**config.mk**
```make
export PLATFORM = ihp-sg13g2
export DESIGN_NAME = hazard_forward_unit
export DESIGN_NICKNAME = d
export VERILOG_FILES = /design/src/rtl/hazard_forward_unit.sv
export SDC_FILE = /design/constraint.sdc
export NUM_CORES = 1
export LEC_CHECK = 0
export BUFFER_PORTS_ARGS = -buffer_cell sg13g2_buf_2
export CAP_MARGIN = 20
export CORE_AREA = 18 18 100 103
export CTS_BUF_LIST = sg13g2_buf_2
export CTS_CLUSTER_SIZE = 6
export DETAILED_ROUTE_END_ITERATION = 10
export DIE_AREA = 0 0 118 121
export PLACE_DENSITY = 0.78
export RECOVER_POWER = 100
export SLEW_MARGIN = 20
export SYNTH_ARGS = -nofsm -noshare
export SYNTH_HDL_FRONTEND = slang
export SYNTH_SLANG_ARGS = --single-unit
```
**constraint.sdc**
```tcl
create_clock -name i_clk -period 1.1 [get_ports i_clk]
set_clock_uncertainty 0.1 [all_clocks]
set_input_delay 0.055 -clock i_clk [delete_from_list [all_inputs] [get_ports i_clk]]
set_output_delay 0.055 -clock i_clk [all_outputs]
set_load 0.05 [all_outputs]
```
**src/rtl/hazard_forward_unit.sv**
```systemverilog
// Load-use stall detection and registered ALU operand forward selects for a
// 5-stage pipeline, built on a shadow copy of the EX/MEM/WB destination info.

module hfu_fwd_sel #(
    parameter int RA_W = 5
) (
    input  logic            i_enter,
    input  logic            i_use,
    input  logic [RA_W-1:0] i_rs,
    input  logic            i_ex_wr,
    input  logic [RA_W-1:0] i_ex_rd,
    input  logic            i_mem_wr,
    input  logic [RA_W-1:0] i_mem_rd,
    output logic [1:0]      o_sel
);
    // Youngest producer wins; x0 never matches because writers need rd != 0.
    always_comb begin
        o_sel = 2'b00;
        if (i_enter && i_use) begin
            if (i_ex_wr && (i_ex_rd == i_rs))
                o_sel = 2'b01;
            else if (i_mem_wr && (i_mem_rd == i_rs))
                o_sel = 2'b10;
        end
    end
endmodule

module hazard_forward_unit #(
    parameter int RA_W  = 5,
    parameter int CNT_W = 16
) (
    input  logic             i_clk,
    input  logic             i_rst,
    input  logic             i_id_valid,
    input  logic [RA_W-1:0]  i_id_rs1,
    input  logic [RA_W-1:0]  i_id_rs2,
    input  logic             i_id_use_rs1,
    input  logic             i_id_use_rs2,
    input  logic [RA_W-1:0]  i_id_rd,
    input  logic             i_id_regwrite,
    input  logic             i_id_memread,
    input  logic             i_id_isjump,
    input  logic             i_flush,
    output logic             o_stall,
    output logic [1:0]       o_forward_a,
    output logic [1:0]       o_forward_b,
    output logic             o_fwd_isjump,
    output logic [CNT_W-1:0] o_stall_cnt
);
    localparam int NSRC = 2;

    typedef struct packed {
        logic            valid;
        logic [RA_W-1:0] rd;
        logic            regwrite;
        logic            memread;
        logic            isjump;
    } sh_t;

    sh_t r_sh_ex, r_sh_mem, r_sh_wb;
    sh_t w_sh_in;

    logic                       w_ex_wr, w_mem_wr;
    logic                       w_enter;
    logic [NSRC-1:0]            w_use;
    logic [NSRC-1:0][RA_W-1:0]  w_rs;
    logic [NSRC-1:0]            w_hit;
    logic [NSRC-1:0][1:0]       w_sel;
    logic [NSRC-1:0][1:0]       r_fwd;
    logic                       r_fwd_isjump;
    logic [CNT_W-1:0]           r_cnt;

    assign w_ex_wr  = r_sh_ex.valid  && r_sh_ex.regwrite  && (r_sh_ex.rd  != '0);
    assign w_mem_wr = r_sh_mem.valid && r_sh_mem.regwrite && (r_sh_mem.rd != '0);

    assign w_use = {i_id_use_rs2, i_id_use_rs1};
    assign w_rs  = {i_id_rs2, i_id_rs1};

    // FLUSH dominates: a squashed instruction can never cause a stall.
    assign o_stall = i_id_valid && !i_flush && w_ex_wr && r_sh_ex.memread && (|w_hit);
    assign w_enter = i_id_valid && !i_flush && !o_stall;

    always_comb begin
        w_sh_in          = '0;
        w_sh_in.valid    = w_enter;
        w_sh_in.rd       = i_id_rd;
        w_sh_in.regwrite = i_id_regwrite;
        w_sh_in.memread  = i_id_memread;
        w_sh_in.isjump   = i_id_isjump;
    end

    genvar g;
    generate
        for (g = 0; g < NSRC; g++) begin : g_src
            assign w_hit[g] = w_use[g] && (w_rs[g] == r_sh_ex.rd);

            hfu_fwd_sel #(.RA_W(RA_W)) u_sel (
                .i_enter  (w_enter),
                .i_use    (w_use[g]),
                .i_rs     (w_rs[g]),
                .i_ex_wr  (w_ex_wr),
                .i_ex_rd  (r_sh_ex.rd),
                .i_mem_wr (w_mem_wr),
                .i_mem_rd (r_sh_mem.rd),
                .o_sel    (w_sel[g])
            );
        end
    endgenerate

    always_ff @(posedge i_clk or posedge i_rst) begin
        if (i_rst) begin
            r_sh_ex      <= '0;
            r_sh_mem     <= '0;
            r_sh_wb      <= '0;
            r_fwd        <= '0;
            r_fwd_isjump <= 1'b0;
        end else begin
            r_sh_wb      <= r_sh_mem;
            r_sh_mem     <= r_sh_ex;
            r_sh_ex      <= w_sh_in;
            r_fwd        <= w_sel;
            r_fwd_isjump <= r_sh_ex.valid && r_sh_ex.isjump;
        end
    end

    always_ff @(posedge i_clk or posedge i_rst) begin
        if (i_rst)
            r_cnt <= '0;
        else if (o_stall && (r_cnt != {CNT_W{1'b1}}))
            r_cnt <= r_cnt + 1'b1;
    end

    assign o_forward_a  = r_fwd[0];
    assign o_forward_b  = r_fwd[1];
    assign o_fwd_isjump = r_fwd_isjump;
    assign o_stall_cnt  = r_cnt;

    // WB shadow is kept for completeness of the pipeline image; nothing reads it yet.
    logic w_wb_unused;
    assign w_wb_unused = ^r_sh_wb;
endmodule

```
==> results of run 1 <==
[power groups by stage]
stage               clock network, uW  logic, uW  registers [uW]
floorplan                           0       77.3            1860
global placement                    0        158            1860
detailed placement                  0        162            1860
CTS                               521        204            1830
global route                      582        231            1830
finish                            510        213            1830
[per-layer routing]
layer,vias to the layer above,track usage
Metal1,840,-
Metal3,38,0.0892
Metal4,2,0.00380
Metal5,-,0
Metal2,681,0.189
[cell families (layout without fill, tap and decap cells)]
logic type | after synthesis | count (layout)
flip-flops | 37 | 37
AND/OR/NAND/NOR | 67 | 67
AO/OA/AOI/OAI | 4 | 4
XOR/XNOR | 33 | 33
multiplexers | 2 | 2
buffers and inverters | 14 | 151
[worst max-delay path, stage by stage, from the launching register on]
cell	delay [ps]
dfrbpq_2	210
xor2_1	110
nor3_2	130
a22oi_1	100
buf_4	100
buf_1	80
buf_8	90
buf_8	80
nor4_2	170
xor2_1	140
[through the flow]
step / instances / util / power, uW
finish: 294 / 0.705 / 2560
global route: 294 / 0.705 / 2640
CTS: 295 / 0.688 / 2550
detailed placement: 255 / 0.606 / 2020
global placement: 255 / 0.606 / 2010
floorplan: 157 / - / 1940
[cell usage after synthesis]
library cell,n
a21oi_1,1
a22oi_1,1
and2_1,4
and3_1,2
and4_1,3
buf_4,2
buf_8,3
dfrbpq_1,37
inv_1,9
mux2_1,2
nand2_1,9
nand2_2,1
nand2b_1,2
nand3_1,6
nand4_1,3
nor2_1,7
nor2b_1,1
nor3_1,9
nor3_2,2
nor4_1,15
o21ai_1,2
or2_1,2
or4_1,1
xnor2_1,5
xor2_1,28
[flip-flops by register name (all words and copies together) (netlist names)]
signal and cells:
o_forward_a 2, o_forward_b 2, o_fwd_isjump 1, o_stall_cnt 16, r_sh_ex 9, r_sh_mem 7
[repair_timing]
item	4_1_cts	5_1_grt
setup buffers	74	8
cloned	0	0
endpoints found under the hold margin	13	0
gates resized for setup	16	16
pin swaps	13	22
hold buffers	12	0
endpoints found under the setup margin	20	22
[final timing paths]
check	depth (start not counted)	to	slack (ps)	startpoint
worst max-delay path	9	o_stall_cnt[11]$_DFFE_PP0P_	-330	r_sh_ex[5]$_DFF_PP0_
worst min-delay path	5	o_forward_a[1]$_DFF_PP0_	30	i_id_rs1[3]
worst max register to register	9	o_stall_cnt[11]$_DFFE_PP0P_	-330	r_sh_ex[5]$_DFF_PP0_
worst min register to register	0	r_sh_mem[2]$_DFF_PP0_	130	r_sh_ex[2]$_DFF_PP0_
max in group asynchronous	3	o_stall_cnt[15]$_DFFE_PP0P_	540	i_rst
min in group asynchronous	2	o_forward_a[0]$_DFF_PP0_	50	i_rst
[final cells by class]
cell class	count	area, sq um	share of cell area
clock buffers	12	109	0.0228
multi-input cells	106	1410	0.294
inverters	9	49.0	0.0102
clock inverters	3	16.3	0.00342
repair buffers	127	1360	0.284
flip-flops and latches	37	1840	0.385
==> impl_metrics.py, run 1 <==
metrics = {
    "power": {
        "leakage_uw": 0.167,
        "seqPwrFrac": 0.717,
        "p_switching_uw": 404,
        "swShare": 0.158,
        "irDropWorstVdd_v": 0.00919,
        "p_per_area_nw_per_um2": 535,
        "clkPwrFrac": 0.200,
        "p_int_uw": 2150,
        "p_comb_frac": 0.084,
    },
    "cts": {
        "clockRootBuffer": "buf_2",
        "cts_made_buffers": 9,
        "htree_levels": 3,
        "clockBufferDepth": 2,
        "clk_pin_slew_worst_paths_ps": 60,
        "cts_tree": "built",
        "clock_latency_ps": 240,
        "clock-sinks": 37,
    },
    "hold_path": {
        "min_path_type": "input pin to flop",
    },
    "global_route": {
        "antenna_found_initial": 0,
        "track_usage": 0.0667,
        "globalRouteOverflowTotal": 0,
        "grt_pass1_vias": 1604,
        "grt_pass1_wl_microns": 10300,
        "grt_max_degree": 9,
    },
    "outcome": {
        "violations": "setup timing",
        "status": "finished with violations",
    },
    "placement": {
        "post-place-ws_ps": -196,
        "place_area_sq_um": 4120,
        "dp_hpwl_microns": 4710,
        "portBuffers": 45,
        "place.gp.congestion": 0.500,
    },
    "sta": {
        "hold_ws_ps": 28.8,
        "finalMaxSlewViolations": 0,
        "final-setup-viol-count": 20,
        "tightest_slew_ps": 239,
        "drv_fanout": 0,
        "rsz0062_at_grt": "true",
        "fin_crit_sh": 1.30,
        "timing.fmax_mhz": 699,
        "hold_viol_final": 0,
        "fin_setup_tns_ps": -5010,
        "max-slew-margin-rel": 0.905,
        "layout_min_cycle_time_ps": 1430,
        "setup_ws_ps": -332,
    },
    "finish": {
        "nFillCells": 284,
        "area_delta_synth_final_pct": 50.7,
        "mostFrequentLayoutCells": "buf_2 (57), buf_1 (54), xor2_1 (28)",
        "final_nets": 314,
        "final_common_cell": "buf_2",
        "diodes": 0,
        "fin_area_sq_um": 4780,
        "layout-drive-gt1-share": 0.391,
    },
    "worst_setup_path": {
        "end_kind": "flop",
        "worstPathRequired_ps": 1110,
        "worstPathMaxFanout": 6,
        "path_class": "flop to flop",
        "cp-start-kind": "flop",
        "crit_arrival_ps": 1440,
    },
    "drt": {
        "drtIter0Drc": 107,
        "wl_per_cell_microns": 23.1,
        "wl_metal2_microns": 4060,
        "top_layer": "Metal5",
        "metal3_wirelength_microns": 2490,
        "dr.pass1.iters": 4,
        "viasPerCell": 5.31,
        "route.detailed.drc": 0,
        "ant_nets": 0,
        "drt_wl_total_microns": 6790,
        "dr_wl_metal4_microns": 234,
        "route.vias.total": 1561,
    },
    "yosys": {
        "syn-mean-instance-area_sq_um": 20.2,
        "synth-simple-area-share": 0.207,
        "synth_comb_area_leader": "simple AND/OR/NAND/NOR gates",
        "syn-instance-count": 157,
        "synth-seq-cells": 37,
        "synthXorXnorAreaFrac": 0.151,
        "syn_nets": 181,
        "synth_compound_area_frac": 0.0120,
        "ys_top_cells_by_area": "dfrbpq_1 (57%), xor2_1 (13%), nor4_1 (5.1%), nor3_1 (2.6%), xnor2_1 (2.3%)",
        "synth_top_area_frac": 0.572,
        "ys_warn_count": 1,
        "synth_mux_area_frac": 0.0114,
        "netlist_area_sq_um": 3170,
        "ys_types": 25,
        "synth.largest_area_cell": "dfrbpq_1",
        "yosysSeqAreaShare": 0.572,
    },
    "floorplanning": {
        "die_w_microns": 118,
        "die_h_microns": 121,
        "fp.coreArea_sq_um": 6790,
        "taps": 0,
        "initial_utilization": 0.467,
        "dieArea_sq_um": 14300,
        "io_pins": 46,
        "rows": 22,
    },
    "job": {
        "maxCapViolations": 0,
    },
}
(Power assumes the default switching activity.)
==> run 2, diff against run 1 <==
--- a/config.mk
+++ b/config.mk
@@ -13,7 +13,6 @@
 export DETAILED_ROUTE_END_ITERATION = 10
 export DIE_AREA = 0 0 118 121
 export PLACE_DENSITY = 0.78
-export RECOVER_POWER = 100
 export SLEW_MARGIN = 20
 export SYNTH_ARGS = -nofsm -noshare
 export SYNTH_HDL_FRONTEND = slang
==> constraint.sdc (replaced) <==
create_clock -name i_clk -period 1.1 [get_ports i_clk]
set_clock_uncertainty 0.1 [all_clocks]
set_input_delay 0.33 -clock i_clk [delete_from_list [all_inputs] [get_ports i_clk]]
set_output_delay 0.33 -clock i_clk [all_outputs]
set_load 0.05 [all_outputs]
==> run 2 against run 1 <==
The run still ends with setup timing unresolved; core utilization up 7.7 points; worst hold slack gained 30 ps; fmax fell by 6.0%; highest routed layer unchanged.
==> impl_metrics.py, run 2 (same netlist as run 1, synthesis figures left out) <==
metrics = {
    "cts": {
        "cts-hold-fix-buffers": 0,
        "clock-sinks": 37,
        "clock_latency_ps": 260,
        "cts_tree": "built",
        "cts_made_buffers": 9,
        "clockRootBuffer": "buf_2",
        "htree_levels": 3,
        "clockBufferDepth": 2,
        "clk_pin_slew_worst_paths_ps": 60,
    },
    "sta": {
        "rsz0062_at_grt": "true",
        "fin_crit_sh": 1.38,
        "finalMaxSlewViolations": 0,
        "drv_fanout": 0,
        "hold_viol_final": 0,
        "max-slew-margin-rel": 0.910,
        "setup_ws_ps": -422,
        "tightest_slew_ps": 224,
        "hold_ws_ps": 59.1,
        "final-setup-viol-count": 21,
        "timing.fmax_mhz": 657,
        "layout_min_cycle_time_ps": 1520,
    },
    "global_route": {
        "grt_pass1_wl_microns": 11200,
        "globalRouteOverflowTotal": 0,
        "grt_pass1_vias": 1667,
        "antenna_found_initial": 0,
        "grt_max_degree": 9,
        "track_usage": 0.0733,
    },
    "worst_setup_path": {
        "path_class": "flop to primary output",
        "cp-start-kind": "flop",
        "worstPathMaxFanout": 3,
        "crit_arrival_ps": 1090,
        "end_kind": "primary output",
        "worstPathRequired_ps": 670,
    },
    "placement": {
        "dp_hpwl_microns": 4600,
        "place.gp.congestion": 0.496,
        "portBuffers": 45,
        "place_area_sq_um": 4030,
    },
    "finish": {
        "multi_input_area_sq_um": 1410,
        "largest_reg_flops": 16,
        "final_nets": 309,
        "final-seq-area_sq_um": 1850,
        "area_delta_synth_final_pct": 67.3,
        "mostFrequentLayoutCells": "buf_2 (47), buf_8 (44), buf_1 (38)",
        "layout-drive-gt1-share": 0.500,
        "nFillCells": 230,
        "diodes": 0,
        "fin_area_sq_um": 5310,
        "final_common_cell": "buf_2",
    },
    "floorplanning": {
        "taps": 0,
        "initial_utilization": 0.467,
        "dieArea_sq_um": 14300,
        "fp.coreArea_sq_um": 6790,
        "io_pins": 46,
        "rows": 22,
        "die_w_microns": 118,
        "die_h_microns": 121,
    },
    "power": {
        "swShare": 0.172,
        "p_switching_uw": 456,
        "p_comb_frac": 0.094,
        "irDropWorstVdd_v": 0.00687,
        "clkPwrFrac": 0.213,
        "p_int_uw": 2190,
        "leakage_uw": 0.158,
        "p_per_area_nw_per_um2": 498,
        "seqPwrFrac": 0.693,
    },
    "outcome": {
        "status": "finished with violations",
        "violations": "setup timing",
    },
    "drt": {
        "metal3_wirelength_microns": 3190,
        "route.detailed.drc": 0,
        "wl_per_cell_microns": 32.3,
        "ant_nets": 0,
        "drtIter0Drc": 121,
        "route.vias.total": 1760,
        "viasPerCell": 6.07,
        "dr_wl_metal4_microns": 966,
        "dr.pass1.iters": 4,
        "wl_metal2_microns": 5220,
        "drt_wl_total_microns": 9380,
    },
    "job": {
        "maxCapViolations": 0,
    },
    "hold_path": {
        "min_path_type": "input pin to flop",
    },
}
[run 2: changes by cell type in the layout (fill, tap and decap cells not counted), sizes merged]
cell         previous run  this run
buf                   127       135
dlygate4sd3            12         0
[run 2: final cells by class]
type | instances | area share
clock inverters | 3 | 0.00308
inverters | 9 | 0.00958
flip-flops and latches | 37 | 0.348
multi-input cells | 106 | 0.265
clock buffers | 13 | 0.0222
repair buffers | 122 | 0.351
[run 2: timing repair]
action / 4_1_cts / 5_1_grt
gates resized for setup: 69 / 67
pin swaps: 21 / 23
setup buffers: 14 / 11
setup endpoints to repair: 36 / 38
[run 2: through the flow]
stage	setup slack, ps	power (uW)	TNS (ps)	utilization	instances
global route	-525	2720	-7860	0.782	290
floorplan	-314	1930	-3260	-	157
finish	-422	2640	-6090	0.782	290
CTS	-473	2570	-6090	0.697	288
global placement	-369	2020	-6080	0.594	258
detailed placement	-390	2020	-6570	0.594	258
[run 2: metal layers]
layer | vias up | global-route usage | share of wire
Metal1 | 831 | - | -
Metal2 | 832 | 0.211 | 0.56
Metal3 | 95 | 0.0972 | 0.34
Metal4 | 2 | 0.00277 | 0.10
Metal5 | - | 0 | 0.00011
[run 2: critical path: stages (launching register included)]
cell      delay, ps
dfrbpq_2        210
buf_8            80
xor2_1          100
nor3_2          110
a22oi_1         140
nor2_2          100
buf_8           110
[run 2: path summary, 6_finish.rpt]
kind / startpoint / to / slack [ps] / cells past startpoint
setup / recovery: r_sh_ex[4]$_DFF_PP0_ / o_stall / -420 / 6
hold reg to reg: r_sh_ex[2]$_DFF_PP0_ / r_sh_mem[2]$_DFF_PP0_ / 120 / 0
max in group asynchronous: i_rst / o_stall_cnt[15]$_DFFE_PP0P_ / 400 / 3
hold / removal: i_id_rd[0] / r_sh_ex[3]$_DFF_PP0_ / 60 / 1
min in group asynchronous: i_rst / o_stall_cnt[2]$_DFFE_PP0P_ / 240 / 2
setup reg to reg: o_stall_cnt[0]$_DFFE_PP0P_ / o_stall_cnt[15]$_DFFE_PP0P_ / -390 / 6
[run 2: power groups by stage]
| stage | clock network (uW) | registers, uW | logic (uW) |
|---|---|---|---|
| 3_3_place_gp | 0 | 1850 | 167 |
| 2_1_floorplan | 0 | 1860 | 75.1 |
| 6_report | 562 | 1830 | 249 |
| 4_1_cts | 549 | 1830 | 196 |
| 5_1_grt | 628 | 1830 | 264 |
| 3_5_place_dp | 0 | 1860 | 169 |
==> run 3, diff against run 2 <==
--- a/config.mk
+++ b/config.mk
@@ -8,7 +8,7 @@
 export BUFFER_PORTS_ARGS = -buffer_cell sg13g2_buf_2
 export CAP_MARGIN = 20
 export CORE_AREA = 18 18 100 103
-export CTS_BUF_LIST = sg13g2_buf_2
+export CTS_BUF_LIST = sg13g2_buf_8
 export CTS_CLUSTER_SIZE = 6
 export DETAILED_ROUTE_END_ITERATION = 10
 export DIE_AREA = 0 0 118 121
==> run 3 against run 2 <==
The run still ends with setup timing unresolved; global-route usage decreased by 0.39 points; core utilization decreased by 7.0 points; via count decreased by 11%; critical path type is now flop to flop.
==> impl_metrics.py, run 3 (same netlist as run 1, synthesis figures left out) <==
metrics = {
    "cts": {
        "cts-hold-fix-buffers": 0,
        "clockRootBuffer": "buf_8",
        "clockBufferDepth": 2,
        "clock-sinks": 37,
        "cts_made_buffers": 9,
        "htree_levels": 3,
        "clk_pin_slew_worst_paths_ps": 30,
        "clock_latency_ps": 170,
        "cts_tree": "built",
    },
    "drt": {
        "viasPerCell": 5.39,
        "drt_wl_total_microns": 7050,
        "ant_nets": 0,
        "drtIter0Drc": 80,
        "route.detailed.drc": 0,
        "route.vias.total": 1559,
        "wl_per_cell_microns": 24.4,
        "dr.pass1.iters": 4,
    },
    "global_route": {
        "globalRouteOverflowTotal": 0,
        "grt_pass1_vias": 1641,
        "antenna_found_initial": 0,
        "grt_pass1_wl_microns": 10600,
        "grt_max_degree": 9,
        "track_usage": 0.0694,
    },
    "worst_setup_path": {
        "worstPathMaxFanout": 4,
        "cp-start-kind": "flop",
        "worstPathRequired_ps": 1050,
        "crit_arrival_ps": 1370,
        "end_kind": "flop",
        "path_class": "flop to flop",
    },
    "floorplanning": {
        "dieArea_sq_um": 14300,
        "taps": 0,
        "fp.coreArea_sq_um": 6790,
        "die_w_microns": 118,
        "io_pins": 46,
        "die_h_microns": 121,
        "rows": 22,
        "initial_utilization": 0.467,
    },
    "sta": {
        "drv_fanout": 0,
        "finalMaxSlewViolations": 0,
        "rsz0062_at_grt": "true",
        "timing.fmax_mhz": 706,
        "final-setup-viol-count": 21,
        "hold_viol_final": 0,
        "fin_crit_sh": 1.29,
        "layout_min_cycle_time_ps": 1420,
        "hold_ws_ps": 107,
        "setup_ws_ps": -315,
        "fin_setup_tns_ps": -4560,
        "tightest_slew_ps": 255,
        "max-slew-margin-rel": 0.898,
    },
    "finish": {
        "finish.utilization": 0.711,
        "layout-drive-gt1-share": 0.412,
        "finalNonFillerCells": 289,
        "largest_reg_flops": 16,
        "final_nets": 308,
        "mostFrequentLayoutCells": "buf_1 (55), buf_2 (47), xor2_1 (28)",
        "final_common_cell": "buf_1",
        "area_delta_synth_final_pct": 52.2,
        "diodes": 0,
    },
    "placement": {
        "dp_cells": 258,
        "portBuffers": 45,
        "dp_hpwl_microns": 4600,
        "place.gp.congestion": 0.496,
    },
    "outcome": {
        "status": "finished with violations",
        "violations": "setup timing",
    },
    "hold_path": {
        "min_path_type": "flop to flop",
    },
    "job": {
        "maxCapViolations": 0,
    },
    "power": {
        "leakage_uw": 0.164,
        "p_per_area_nw_per_um2": 633,
        "irDropWorstVdd_v": 0.00442,
        "finalPower_uw": 3060,
    },
}
==> run 3: critical path: stages, from the launching register on <==
cell      delay [ps]
dfrbpq_2         180
buf_4             80
xor2_1           100
nor3_2            90
a22oi_1          130
buf_2            110
buf_8             80
buf_4             70
nor4_2           150
mux2_1           200
==> run 3: layer usage <==
metal	GRT usage	up-vias	routed length (microns)
Metal5	0	-	0
Metal4	0.00519	0	293
Metal3	0.0987	47	2650
Metal2	0.187	685	4110
Metal1	-	827	-
==> run 3: path summary, 6_finish.rpt <==
check                                     start                     endpoint  slack, ps  depth (start not counted)
setup / recovery           r_sh_ex[4]$_DFF_PP0_   o_stall_cnt[6]$_DFFE_PP0P_       -320                          9
hold / removal             r_sh_ex[2]$_DFF_PP0_        r_sh_mem[2]$_DFF_PP0_        110                          0
setup reg to reg           r_sh_ex[4]$_DFF_PP0_   o_stall_cnt[6]$_DFFE_PP0P_       -320                          9
hold reg to reg            r_sh_ex[2]$_DFF_PP0_        r_sh_mem[2]$_DFF_PP0_        110                          0
max in group asynchronous                 i_rst  o_stall_cnt[15]$_DFFE_PP0P_        320                          3
min in group asynchronous                 i_rst   o_stall_cnt[2]$_DFFE_PP0P_        330                          2
==> run 3: timing repair <==
item | in CTS | in global routing
gates cloned | 0 | 0
gates resized for setup | 36 | 28
setup buffers | 15 | 9
pin swaps | 25 | 22
setup endpoints to repair | 20 | 26
==> run 3: metrics by stage <==
step | cell area, sq um | worst slack (ps)
floorplan | 3200 | -314
global placement | 4030 | -369
detailed placement | 4030 | -390
CTS | 4690 | -363
global route | 4830 | -404
finish | 4830 | -315
==> run 3: power breakdown <==
group          switching (uW)  total (uW)  internal, uW
Combinational             100         213           113
Clock                     377         996           619
Sequential               16.4        1850          1830
==> run 3: cell type report <==
cell class | count | area, sq um
Fill cell | 291 | 1960
Sequential cell | 37 | 1840
Multi-Input combinational cell | 106 | 1410
Timing Repair Buffer | 121 | 1270
Clock buffer | 9 | 212
Inverter | 9 | 50.8
Clock inverter | 7 | 38.1
